[src/rtl/fifo_ctl_4x8_if.sv]
// Push/pop handshake and register-file port bundle for the 4-entry FIFO controller.
// The controller takes the slave side; producer, consumer and register file sit on the master side.
interface fifo_ctl_4x8_if #(parameter int W = 8);
    logic           push;
    logic [W-1:0]   din;
    logic           pop;
    logic [W-1:0]   dout;
    logic           dout_vld;
    logic           full;
    logic           empty;
    logic [2:0]     count;
    logic           ovf;
    logic           udf;
    logic           rf_wr_e;
    logic [1:0]     rf_wr_addr;
    logic [W-1:0]   rf_wr_data;
    logic [1:0]     rf_rd_addr;
    logic [W-1:0]   rf_rd_data;

    modport master (
        output push, din, pop, rf_rd_data,
        input  dout, dout_vld, full, empty, count, ovf, udf,
               rf_wr_e, rf_wr_addr, rf_wr_data, rf_rd_addr
    );

    modport slave (
        input  push, din, pop, rf_rd_data,
        output dout, dout_vld, full, empty, count, ovf, udf,
               rf_wr_e, rf_wr_addr, rf_wr_data, rf_rd_addr
    );
endinterface

[src/rtl/fifo_ctl_4x8.sv]
// 4-entry FIFO controller using an external 4x8 register file as storage.
// Owns pointers, occupancy, flags and the registered output word.
module fifo_ctl_4x8 (
    input logic            clk,
    input logic            rst,
    fifo_ctl_4x8_if.slave  bus
);
    logic [1:0] wr_ptr_q, wr_ptr_d;
    logic [1:0] rd_ptr_q, rd_ptr_d;
    logic [2:0] count_q, count_d;
    logic [7:0] dout_q, dout_d;
    logic       dout_vld_q, dout_vld_d;
    logic       ovf_q, ovf_d;
    logic       udf_q, udf_d;
    logic       full, empty, push_acc, pop_acc;

    assign full  = (count_q == 3'd4);
    assign empty = (count_q == 3'd0);

    // A push into a full FIFO is legal only when a pop frees the head slot in the same cycle.
    assign pop_acc  = bus.pop & ~empty;
    assign push_acc = bus.push & (~full | pop_acc);

    always_comb begin
        wr_ptr_d   = wr_ptr_q;
        rd_ptr_d   = rd_ptr_q;
        count_d    = count_q;
        dout_d     = dout_q;
        dout_vld_d = 1'b0;
        ovf_d      = ovf_q;
        udf_d      = udf_q;

        if (push_acc) begin
            wr_ptr_d = wr_ptr_q + 2'd1;
        end
        if (pop_acc) begin
            rd_ptr_d   = rd_ptr_q + 2'd1;
            dout_d     = bus.rf_rd_data;
            dout_vld_d = 1'b1;
        end

        case ({push_acc, pop_acc})
            2'b10:   count_d = count_q + 3'd1;
            2'b01:   count_d = count_q - 3'd1;
            default: count_d = count_q;
        endcase

        if (bus.push & ~push_acc) begin
            ovf_d = 1'b1;
        end
        if (bus.pop & ~pop_acc) begin
            udf_d = 1'b1;
        end
    end

    always_ff @(posedge clk) begin
        if (rst) begin
            wr_ptr_q   <= 2'd0;
            rd_ptr_q   <= 2'd0;
            count_q    <= 3'd0;
            dout_q     <= 8'd0;
            dout_vld_q <= 1'b0;
            ovf_q      <= 1'b0;
            udf_q      <= 1'b0;
        end else begin
            wr_ptr_q   <= wr_ptr_d;
            rd_ptr_q   <= rd_ptr_d;
            count_q    <= count_d;
            dout_q     <= dout_d;
            dout_vld_q <= dout_vld_d;
            ovf_q      <= ovf_d;
            udf_q      <= udf_d;
        end
    end

    // Reset must suppress the write strobe so a reset cycle never disturbs storage.
    assign bus.rf_wr_e    = push_acc & ~rst;
    assign bus.rf_wr_addr = wr_ptr_q;
    assign bus.rf_wr_data = bus.din;
    assign bus.rf_rd_addr = rd_ptr_q;

    assign bus.dout     = dout_q;
    assign bus.dout_vld = dout_vld_q;
    assign bus.full     = full;
    assign bus.empty    = empty;
    assign bus.count    = count_q;
    assign bus.ovf      = ovf_q;
    assign bus.udf      = udf_q;
endmodule
[src/flat_wrapper.sv]
// flat-port wrapper written by rule: the top's interface ports become plain ports
module fifo_ctl_4x8_flat 
  (clk, rst, bus_push, bus_din, bus_pop, bus_rf_rd_data, bus_dout, bus_dout_vld, bus_full, bus_empty, bus_count, bus_ovf, bus_udf, bus_rf_wr_e, bus_rf_wr_addr, bus_rf_wr_data, bus_rf_rd_addr);
  fifo_ctl_4x8_if bus_i ();
  input logic clk;
  input logic rst;
  input wire logic [$bits(bus_i.push)-1:0] bus_push;
  input wire logic [$bits(bus_i.din)-1:0] bus_din;
  input wire logic [$bits(bus_i.pop)-1:0] bus_pop;
  input wire logic [$bits(bus_i.rf_rd_data)-1:0] bus_rf_rd_data;
  output wire logic [$bits(bus_i.dout)-1:0] bus_dout;
  output wire logic [$bits(bus_i.dout_vld)-1:0] bus_dout_vld;
  output wire logic [$bits(bus_i.full)-1:0] bus_full;
  output wire logic [$bits(bus_i.empty)-1:0] bus_empty;
  output wire logic [$bits(bus_i.count)-1:0] bus_count;
  output wire logic [$bits(bus_i.ovf)-1:0] bus_ovf;
  output wire logic [$bits(bus_i.udf)-1:0] bus_udf;
  output wire logic [$bits(bus_i.rf_wr_e)-1:0] bus_rf_wr_e;
  output wire logic [$bits(bus_i.rf_wr_addr)-1:0] bus_rf_wr_addr;
  output wire logic [$bits(bus_i.rf_wr_data)-1:0] bus_rf_wr_data;
  output wire logic [$bits(bus_i.rf_rd_addr)-1:0] bus_rf_rd_addr;
  assign bus_i.push = bus_push;
  assign bus_i.din = bus_din;
  assign bus_i.pop = bus_pop;
  assign bus_i.rf_rd_data = bus_rf_rd_data;
  assign bus_dout = bus_i.dout;
  assign bus_dout_vld = bus_i.dout_vld;
  assign bus_full = bus_i.full;
  assign bus_empty = bus_i.empty;
  assign bus_count = bus_i.count;
  assign bus_ovf = bus_i.ovf;
  assign bus_udf = bus_i.udf;
  assign bus_rf_wr_e = bus_i.rf_wr_e;
  assign bus_rf_wr_addr = bus_i.rf_wr_addr;
  assign bus_rf_wr_data = bus_i.rf_wr_data;
  assign bus_rf_rd_addr = bus_i.rf_rd_addr;
  fifo_ctl_4x8 u_core (.clk(clk), .rst(rst), .bus(bus_i));
endmodule
[config.mk]
export PLATFORM = asap7
export DESIGN_NAME = fifo_ctl_4x8_flat
export DESIGN_NICKNAME = d
export VERILOG_FILES = /design/src/rtl/fifo_ctl_4x8_if.sv /design/src/rtl/fifo_ctl_4x8.sv /design/src/flat_wrapper.sv
export SDC_FILE = /design/constraint.sdc
export NUM_CORES = 1
export LEC_CHECK = 0
export BUFFER_PORTS_ARGS = -buffer_cell BUFx2_ASAP7_75t_R
export CELL_PAD_IN_SITES_DETAIL_PLACEMENT = 0
export CELL_PAD_IN_SITES_GLOBAL_PLACEMENT = 2
export CORE_MARGIN = 1
export CORE_UTILIZATION = 27
export CORNER = TC
export DETAILED_ROUTE_END_ITERATION = 8
export MAX_ROUTING_LAYER = M5
export PLACE_DENSITY_LB_ADDON = 0.05
export SYNTH_ARGS = -nofsm -noshare
export SYNTH_HDL_FRONTEND = slang
export SYNTH_SLANG_ARGS = --single-unit
export TNS_END_PERCENT = 50
[constraint.sdc]
# times in ps, capacitances in fF
create_clock -name clk -period 255 [get_ports clk]
set_input_delay 51 -clock clk [delete_from_list [all_inputs] [get_ports clk]]
set_output_delay 51 -clock clk [all_outputs]
set_load 2 [all_outputs]
After elaboration in Yosys (flattened, before gate mapping)
Index checks and enable logic that the tools add are counted.
{ "totals": {"input_bits": 20, "output_inout_bits": 29, "regBits": 18} }
{ "classes": {"n_addsub": 4, "n_bitwise": 11, "n_reduce_logical": 2, "eq_ne": 3, "muxes": 2} }
{ "op_table": {"columns": ["cell", "count"], "rows": [
  ["one-hot mux 3 bit (2 select lines)", 1],
  ["bitwise AND 1 bit", 5],
  ["NOT 1 bit", 5],
  ["adder 2 x 1 -> 2 bit (second input constant)", 2],
  ["adder 3 x 1 -> 3 bit (second input constant)", 1],
  ["equality test 3 bit (second input constant)", 1],
  ["zero test 3 bit", 1],
  ["subtractor 3 x 1 -> 3 bit (second input constant)", 1],
  ["equality test 2 x 1 -> 1 bit (second input constant)", 1],
  ["equality test 2 bit (second input constant)", 1],
  ["nonzero test 2 bit", 1],
  ["2-to-1 mux 1 bit", 1],
  ["OR 1 bit", 1]
]} }

Longest topological paths before layout
Gate-level depths: netlist (run 1).
{ "logic_depth": {"ltp_word": 7, "ltp_mapped": 6, "ltp_nobuf": 4} }

Worst setup path before layout (run 1)
Ideal clock, no wire load.
{ "synth_timing": {"kind": "register -> register", "from": "register u_core.count_q[2], in the netlist u_core.bus.count[2]", "to": "register u_core.rd_ptr_q[1], in the netlist u_core.bus.rf_rd_addr[1]", "arrival_ps": 199.1, "n_path_buf": 1, "stages_incl_launch_ff": 6, "period_less_slack_ps": 219.2, "path_slack_ps": 35.8, "path_cell_list": "DFFHQNx1 > AND3x4 > OR2x6 > BUFx4f > OAI21x1 > AND3x2"} }
{ "synth_between": {"elab_chain_cells": 3} }
{ "synth_lines": {"columns": ["element", "line", "source"], "rows": [
  ["start, declared", "fifo_ctl_4x8.sv:10", "logic [2:0] count_q, count_d;"],
  ["start signal, assigned", "fifo_ctl_4x8.sv:68", "count_q <= count_d;"],
  ["zero test 3 bit", "fifo_ctl_4x8.sv:18", "assign empty = (count_q == 3'd0);"],
  ["named net bus_empty", "flat_wrapper.sv:14", "output wire logic [$bits(bus_i.empty)-1:0] bus_empty;"],
  ["NOT 1 bit", "fifo_ctl_4x8.sv:21", "assign pop_acc = bus.pop & ~empty;"],
  ["bitwise AND 1 bit", "fifo_ctl_4x8.sv:21", null],
  ["end signal, assigned", "fifo_ctl_4x8.sv:67", "rd_ptr_q <= rd_ptr_d;"],
  ["end, declared", "fifo_ctl_4x8.sv:9", "logic [1:0] rd_ptr_q, rd_ptr_d;"]
]} }
The timed path passes the listed nets, and every way through them passes these cells.
A chain may end at the register's enable or synchronous reset.

Worst setup path after layout (run 1)
{ "layout_timing": {"from": "register u_core.count_q[0], in the netlist u_core.bus.count[0]", "to": "output bus_rf_wr_e"} }
{ "layout_between": {"elab_chain_cells": 6, "elab_cells_between_ends": 8, "classes_between": "eq/ne: 1; bitwise: 6; reduce/logical: 1"} }
{ "layout_lines": {"columns": ["element", "line", "source"], "rows": [
  ["zero test 3 bit", "fifo_ctl_4x8.sv:18", null],
  ["NOT 1 bit", "fifo_ctl_4x8.sv:21", null],
  ["bitwise AND 1 bit", "fifo_ctl_4x8.sv:21", null],
  ["OR 1 bit (*)", "fifo_ctl_4x8.sv:22", "assign push_acc = bus.push & (~full | pop_acc);"],
  ["bitwise AND 1 bit (*)", "fifo_ctl_4x8.sv:22", null],
  ["bitwise AND 1 bit (*)", "fifo_ctl_4x8.sv:77", "assign bus.rf_wr_e = push_acc & ~rst;"],
  ["end, declared", "flat_wrapper.sv:18", "output wire logic [$bits(bus_i.rf_wr_e)-1:0] bus_rf_wr_e;"]
]} }
Every way passes the cells marked *; elsewhere a longest branch is shown, timed or not.

==> results.yml, run 1 <==
placement:
  dp.cells: 179
  portBuffers: 32
  dp_hpwl_um: 203
  globalplace.congestion: 0.532
drt:
  drc: 0
  num_vias: 940
  viasPerCell: 5.00
  drtIter0Drc: 1
  wl_per_cell_um: 1.39
  final_antenna_net_count: 0
  drtPass1Iterations: 2
  wl_um: 262
worst_setup_path:
  worstPathRequired_ps: 204
  path_class: "flip-flop to output port"
  worst_setup_path_end_kind: "output port"
  crit_path_start_kind: "flip-flop"
  cp_max_fo: 5
  worstPathArrival_ps: 194
die:
  die_area_um2: 81.6
  pin_count: 49
  die_w_um: 9.03
  rows: 25
  die_h_um: 9.03
  core_area_um2: 47.0
  start_util: 0.284
synth:
  syn_area_um2: 13.4
  ys_ff_latch: 18
  synthDistinctLibCells: 24
  ys.warnings.count: 1
  synth_nets: 129
  synth-simple-area-share: 0.229
  synth-adder-area-share: 0
  synthCells: 109
  synthXorXnorAreaFrac: 0.0251
  synth_compound_area_frac: 0.190
  syn-mean-instance-area_um2: 0.123
  ys_seq_area_frac: 0.393
  synth_comb_area_leader: "simple AND/OR/NAND/NOR gates"
power:
  ir_worst_vdd_uv: 1320
  p_per_area_mw_per_mm2: 10400
  p_leak_uw: 0.0149
worst_hold_path:
  hold_path_class: "input port to flip-flop"
cells_and_area:
  area_growth_pct: 25.3
  fin_util: 0.356
  instances_no_fill: 188
  n_antenna_cell: 0
  nets: 160
  drive_gt1_frac: 0.471
clock_network:
  cts_tree: "done"
  cts_buffers: 3
  htreeDepth: 1
  cts_sinks: 18
  cts_buffer_depth: 2
  clk_latency_ps: 45
  clock-root-buffer: "BUFx2"
  hold_buffers: 0
  clk_pin_slew_ps: 31
sta:
  slew_violations: 0
  tns_ps: 0
  slew_headroom: 0.648
  worst_pin_slew_ps: 113
  hold_slack_ps: 17.8
  rsz0062_at_grt: "false"
  fin_crit_sh: 0.960
  min_period_ps: 245
  finClkSkew_ps: 3.26
  hold_violations: 0
  fmax_ghz: 4.09
  setup_viol: 0
global_route:
  groute.usage.overall: 0.0550
  grt_max_degree: 21
  grt_pass1_vias: 919
  grt_overflow: 0
  grt_pass1_wl_um: 427
outcome:
  status: "complete, no violations"
run:
  cap_violations: 0
per-layer routing:
metal	vias up	track usage	wire [um]
M7	-	-	0
M6	0	-	0
M3	41	0.0730	105
M4	32	0.0156	29
M2	469	0.0878	102
M1	398	-	-
M5	0	0.0333	24
sequential cells by signal, summed over array words and instances, names as in the netlist:
name and count:
u_core.bus.count 3, u_core.bus.rf_wr_addr 2, u_core.bus.dout 8, u_core.bus.ovf 1, u_core.bus.udf 1, u_core.bus.dout_vld 1
u_core.bus.rf_rd_addr 2
stage by stage:
step                total power [uW]  setup WS, ps  instance area [um2]
floorplan                        133          35.8                 13.4
finish                           174          10.3                 16.7
global placement                 138          34.2                 16.0
detailed placement               138          33.6                 16.0
global route                     179         0.752                 16.7
CTS                              175          3.11                 16.5
critical path, cell delays in order, from the launching register on:
cell and delay [ps]:
DFFHQNx2 66, NAND2x1 24, OAI21x1 22, NOR2x1 14, BUFx2 23
area by class of cell:
class                   count  area [um2]
clock buffers               3       0.219
fillers                   253        30.3
inverters                  21       0.919
multi-input cells          57        5.93
flip-flops and latches     18        5.26
well taps                  50        1.46
repair buffers             39        2.95
cell usage in the layout (no fill, tap or decap):
master and n:
AOI21x1 2, AO21x1 3, OR4x1 1, OR5x1 1
NOR2x1 3, DFFHQNx2 1, XNOR2x1 1, OAI21x1 4
DFFHQNx1 17, BUFx2 35, OR2x6 1, OA211x2 10
NAND2x1 11, OA21x2 4, AND2x2 2, INVx1 21
AND3x1 4, OR3x1 5, BUFx3 7, AND3x2 1
OR2x2 2, XNOR2x2 1, AND3x4 1
kinds of logic after synthesis:
family,Yosys count
xor gates and xnor gates,2
DFF,18
and+or+nand+nor,32
AOI/OAI and AO/OA,23
buffers and inverters,34
worst paths after layout:
check / from / end / slack [ps] / cells after the start
worst max-delay path: u_core.bus.count[0]$_SDFFE_PP0P_ / bus_rf_wr_e / 10 / 4
worst min-delay path: rst / u_core.bus.dout_vld$_SDFF_PP0_ / 18 / 2
worst min register to register: u_core.bus.ovf$_SDFFE_PP0P_ / u_core.bus.ovf$_SDFFE_PP0P_ / 68 / 2
worst max register to register: u_core.bus.count[0]$_SDFFE_PP0P_ / u_core.bus.rf_rd_addr[1]$_SDFFE_PP0P_ / 35 / 5
what timing repair did:
item | 4_1_cts | 5_1_grt
gates resized for setup | 1 | 0
gates cloned | 0 | 0
setup buffers | 3 | 3
endpoints found under the setup margin | 2 | 1
pin swaps | 0 | 1
synthesized netlist by cell type:
master,instances,share of area
XNOR2x2,1,0.012
AO21x1,3,0.020
AND2x2,2,0.013
BUFx6f,1,0.011
OR3x1,5,0.033
NOR2x1,3,0.020
OR2x6,1,0.013
OR5x1,1,0.0087
XNOR2x1,1,0.013
AND3x1,4,0.026
AND3x4,1,0.015
OR2x2,2,0.013
BUFx4f,1,0.0087
OA21x2,4,0.031
DFFHQNx1,18,0.39
OAI21x1,4,0.035
AND3x2,1,0.0076
BUFx12f,1,0.020
OA211x2,10,0.087
INVx1,21,0.069
OR4x1,1,0.0076
NAND2x1,11,0.072
AOI21x1,2,0.017
BUFx2,10,0.055
power by group:
part | leakage, uW | switching (uW) | internal, uW | total, uW
sequential | 0.00407 | 4.09 | 90.8 | 94.9
clock | 0.000205 | 25.2 | 12.3 | 37.6
combinational | 0.0107 | 20.2 | 21.2 | 41.4
(Power assumes the default switching activity.)
==> inputs of run 2 (changes only) <==
- CELL_PAD_IN_SITES_DETAIL_PLACEMENT: 0 -> not set
- CELL_PAD_IN_SITES_GLOBAL_PLACEMENT: 2 -> not set
- CORE_UTILIZATION: 27 -> 45
- clock period: 255 -> 235 ps (I/O delays scaled with it)
==> run 2 against run 1 <==
  * The flow now finishes with violations (negative setup slack)
  * Core utilization up 26 points
  * Largest power group unchanged
  * Setup slack worse by 13 ps
  * Total power up 15%
  * Sequential share of layout area down 0.43 points
  * Critical path type unchanged
  * Sequential cell count unchanged
  * Routed wire length down 8.8%
==> results.yml, run 2 (synthesized netlist as in run 1, its figures left out) <==
sta:
  hold_violations: 0
  finClkSkew_ps: 4.28
  slew_headroom: 0.661
  slew_violations: 0
  min_period_ps: 237
  setup_viol: 1
  worst_pin_slew_ps: 108
  setup_slack_ps: -2.48
  fmax_ghz: 4.21
  rsz0062_at_grt: "true"
  fin_crit_sh: 1.01
drt:
  drtPass1Iterations: 2
  drc: 0
  top_layer_used: "M5"
  wl_um: 239
  drtIter0Drc: 29
  route.m3.wl_um: 107
  num_vias: 969
  final_antenna_net_count: 0
  dr_wl_m4_um: 18
  viasPerCell: 5.41
  wl_per_cell_um: 1.34
  wirelength_m2_um: 93
die:
  pin_count: 49
  start_util: 0.482
  die_w_um: 7.45
  core_area_um2: 27.7
  rows: 19
  die_area_um2: 55.5
  die_h_um: 7.45
global_route:
  grt_overflow: 0
  grt_pass1_wl_um: 414
  grt_pass1_vias: 972
  grt_max_degree: 21
  groute.usage.overall: 0.0719
outcome:
  status: "finished with violations"
  violations: "negative setup slack"
worst_setup_path:
  worstPathArrival_ps: 190
  startpoint: "u_core.bus.count[0]$_SDFFE_PP0P_"
  crit_family: "flip-flops"
  cp_num_cells: 3
  crit_top_cell: "BUFx6f"
  endpoint: "bus_empty"
  critPathSlowestCell: "DFFHQNx2"
  crit_buf_inv: 2
  r2r_start: "u_core.bus.count[0]$_SDFFE_PP0P_"
  crit_chain: "BUFx6f, AND3x4, BUFx6f"
  max_stage_delay_ps: 74
  worst_setup_path_end_kind: "output port"
  cp_max_fo: 4
  path_class: "flip-flop to output port"
  worstReg2RegEnd: "u_core.bus.rf_rd_addr[1]$_SDFFE_PP0P_"
  worstPathRequired_ps: 188
  crit_path_start_kind: "flip-flop"
  ff2ff_path_depth: 5
  reg2reg_slack_ps: 8
cells_and_area:
  fin_util: 0.613
  n_antenna_cell: 0
  largest_register_ffs: 8
  nets: 162
  drive_gt1_frac: 0.504
  layout_commonest_cell: "BUFx2"
  mostFrequentLayoutCells: "BUFx2 (31), INVx1 (19), DFFHQNx1 (17)"
  area_growth_pct: 27.1
power:
  p_per_area_mw_per_mm2: 11800
  p_total_uw: 200
  p_leak_uw: 0.0163
  ir_worst_vdd_uv: 6190
worst_hold_path:
  hold_start: "rst"
  hold_path_class: "input port to flip-flop"
clock_network:
  clk_latency_ps: 46
  cts_tree: "done"
  clock-root-buffer: "BUFx2"
  cts_sinks: 18
  cts_buffers: 3
  cts_buffer_depth: 2
  clk_pin_slew_ps: 33
  hold_buffers: 0
  htreeDepth: 1
run:
  cap_violations: 0
placement:
  portBuffers: 32
  dp_hpwl_um: 179
  globalplace.congestion: 0.527
run 2: cell types whose count changed in the layout (fill, tap and decap cells not counted), sizes merged:
cell and change:
BUF +3
run 2: per-stage QoR:
| stage | setup slack [ps] | setup TNS (ps) | hold slack (ps) | cell area [um2] | cells |
|---|---|---|---|---|---|
| finish | -2.48 | -2.48 | 12.1 | 17.0 | 179 |
| CTS | -2.42 | -4.85 | 11.3 | 16.9 | 179 |
| global placement | 20.2 | 0 | 66.9 | 15.6 | 167 |
| floorplan | 15.8 | 0 | 44.4 | 13.4 | 109 |
| detailed placement | 17.2 | 0 | 66.9 | 15.6 | 167 |
| global route | -8.56 | -29.1 | 9.84 | 17.0 | 179 |
run 2: worst min path at each step:
| stage | end | cells past startpoint |
|---|---|---|
| floorplan | u_core.bus.dout_vld$_SDFF_PP0_ | 1 |
| global placement | u_core.bus.dout_vld$_SDFF_PP0_ | 2 |
| detailed placement | u_core.bus.dout_vld$_SDFF_PP0_ | 2 |
| CTS | u_core.bus.dout_vld$_SDFF_PP0_ | 2 |
| global route | u_core.bus.dout_vld$_SDFF_PP0_ | 2 |
| finish | u_core.bus.dout_vld$_SDFF_PP0_ | 2 |
run 2: layout make-up:
class,instances,area [um2]
clock buffer,4,0.335
sequential,18,5.26
tap,38,1.11
inverter,21,0.948
multi-input combinational,57,5.99
timing repair buffer,41,3.32
fill,167,10.7
run 2: per-layer routing:
layer  global-route usage  up-vias
M1                      -      403
M6                      -        0
M2                  0.118      478
M4                 0.0254       38
M3                  0.101       50
M7                      -        -
M5                 0.0288        0
run 2: timing repair:
| item | in CTS | in global routing |
|---|---|---|
| pin swaps | 2 | 1 |
| setup endpoints to repair | 4 | 5 |
| gates resized for setup | 12 | 1 |
| setup buffers | 8 | 0 |
run 2: where the power goes:
part | internal (uW) | switching, uW
sequential | 98.5 | 4.83
combinational | 25.0 | 22.2
clock | 21.0 | 28.8
total | 144 | 55.8
==> inputs of run 3 (changes only) <==
- MAX_ROUTING_LAYER: M5 -> not set
==> run 3 against run 2 <==
  * The run still ends with negative setup slack unresolved
  * Via count up 2.2%
  * Count of clock-buffer cells in the layout unchanged
  * Core utilization down 0.37 points
  * Final cell count down 0.56%
  * First-iteration DRC count down 24%
  * Critical endpoint unchanged
==> results.yml, run 3 (synthesized netlist as in run 1, its figures left out) <==
outcome:
  status: "finished with violations"
  violations: "negative setup slack"
global_route:
  grt_pass1_wl_um: 409
  grt_overflow: 0
  groute.usage.overall: 0.0549
  grt_pass1_vias: 968
  grt_max_degree: 21
sta:
  finClkSkew_ps: 4.40
  setup_viol: 1
  fin_crit_sh: 1.01
  rsz0062_at_grt: "true"
  setup_slack_ps: -2.91
  slew_headroom: 0.666
  fmax_ghz: 4.20
  worst_pin_slew_ps: 107
  hold_slack_ps: 11.1
  slew_violations: 0
  min_period_ps: 238
  hold_violations: 0
cells_and_area:
  instances_no_fill: 178
  largest_register_ffs: 8
  fin_util: 0.609
  drive_gt1_frac: 0.507
  nets: 161
  layout_commonest_cell: "BUFx2"
  fillers: 165
  fin_area_um2: 16.9
  mostFrequentLayoutCells: "BUFx2 (31), INVx1 (18), DFFHQNx1 (17)"
  area_growth_pct: 26.3
  n_antenna_cell: 0
worst_setup_path:
  worstPathArrival_ps: 191
  crit_path_start_kind: "flip-flop"
  worstPathRequired_ps: 188
  ff2ff_path_depth: 5
  r2r_start: "u_core.bus.count[0]$_SDFFE_PP0P_"
  reg2reg_slack_ps: 8
  path_class: "flip-flop to output port"
  cp_max_fo: 5
  worst_setup_path_end_kind: "output port"
  worstReg2RegEnd: "u_core.bus.rf_rd_addr[1]$_SDFFE_PP0P_"
run:
  cap_violations: 0
drt:
  drc: 0
  drtIter0Drc: 22
  wl_um: 235
  num_vias: 990
  drtPass1Iterations: 4
  final_antenna_net_count: 0
  wl_per_cell_um: 1.32
  viasPerCell: 5.56
die:
  start_util: 0.482
  rows: 19
  die_h_um: 7.45
  pin_count: 49
  die_area_um2: 55.5
  die_w_um: 7.45
  core_area_um2: 27.7
worst_hold_path:
  hold_start: "rst"
  hold_path_class: "input port to flip-flop"
  hold_depth: 2
  hold_path_end: "u_core.bus.dout_vld$_SDFF_PP0_"
power:
  ir_worst_vdd_uv: 6340
  p_leak_uw: 0.0161
  p_per_area_mw_per_mm2: 11800
clock_network:
  cts_buffer_depth: 2
  clk_latency_ps: 46
  clock-root-buffer: "BUFx2"
  cts_sinks: 18
  cts_tree: "done"
  htreeDepth: 1
  cts_buffers: 3
  clk_pin_slew_ps: 34
placement:
  dp_hpwl_um: 179
  place_area_um2: 15.6
  portBuffers: 32
  dp.cells: 167
  globalplace.congestion: 0.482
## run 3: cell types whose count changed in the layout (fill, tap and decap cells not counted)
cell | previous run | this run
BUFx4f | 2 | 1
INVx1 | 19 | 18
INVx2 | 2 | 3
## run 3: per-stage QoR
stage / setup slack (ps) / total power (uW) / setup TNS (ps)
CTS: -2.40 / 201 / -6.81
detailed placement: 16.8 / 150 / 0
finish: -2.91 / 200 / -2.91
floorplan: 15.8 / 144 / 0
global route: -8.41 / 207 / -23.4
global placement: 20.3 / 150 / 0
## run 3: worst max-delay path by stage
stage | start | endpoint | depth (start not counted)
after floorplan | u_core.bus.count[2]$_SDFFE_PP0P_ | u_core.bus.rf_rd_addr[1]$_SDFFE_PP0P_ | 5
after global placement | u_core.bus.count[0]$_SDFFE_PP0P_ | u_core.bus.rf_rd_addr[1]$_SDFFE_PP0P_ | 4
after detailed placement | u_core.bus.count[0]$_SDFFE_PP0P_ | u_core.bus.rf_rd_addr[1]$_SDFFE_PP0P_ | 4
after CTS | u_core.bus.count[0]$_SDFFE_PP0P_ | bus_empty | 3
after global routing | u_core.bus.count[0]$_SDFFE_PP0P_ | bus_rf_wr_e | 4
final | u_core.bus.count[0]$_SDFFE_PP0P_ | bus_empty | 3
## run 3: timing repair
action,CTS,global route
gates cloned,0,0
setup buffers,7,0
setup endpoints to repair,4,6
hold buffers,0,0
resized for setup,11,2
pin swaps,3,0
## run 3: cell type report
cell class | count | area (um2) | share of cell area
Multi-Input combinational cell | 57 | 5.99 | 0.355
Sequential cell | 18 | 5.26 | 0.312
Clock buffer | 4 | 0.335 | 0.0199
Inverter | 21 | 0.962 | 0.0570
Tap cell | 38 | 1.11 | 0.0657
Timing Repair Buffer | 40 | 3.21 | 0.190
## run 3: critical path, stage by stage (launching register included)
cell and delay, ps:
DFFHQNx2 74, BUFx6f 26, AND3x4 25, BUFx6f 18
## run 3: layer usage
| layer | track usage | wire [um] | share of wire | up-vias |
|---|---|---|---|---|
| M1 | - | - | - | 402 |
| M2 | 0.118 | 91 | 0.39 | 494 |
| M3 | 0.101 | 106 | 0.45 | 54 |
| M4 | 0.0232 | 19 | 0.081 | 40 |
| M5 | 0.0281 | 17 | 0.072 | 0 |
| M6 | 0 | 0 | 0 | 0 |
| M7 | 0 | 0 | 0 | - |
## run 3: power by group
part           total [uW]  leakage, uW  switching (uW)  internal (uW)
Sequential            103      0.00407            4.82           98.5
Combinational        46.6       0.0117            22.1           24.5
Clock                50.0     0.000341            29.0           20.9
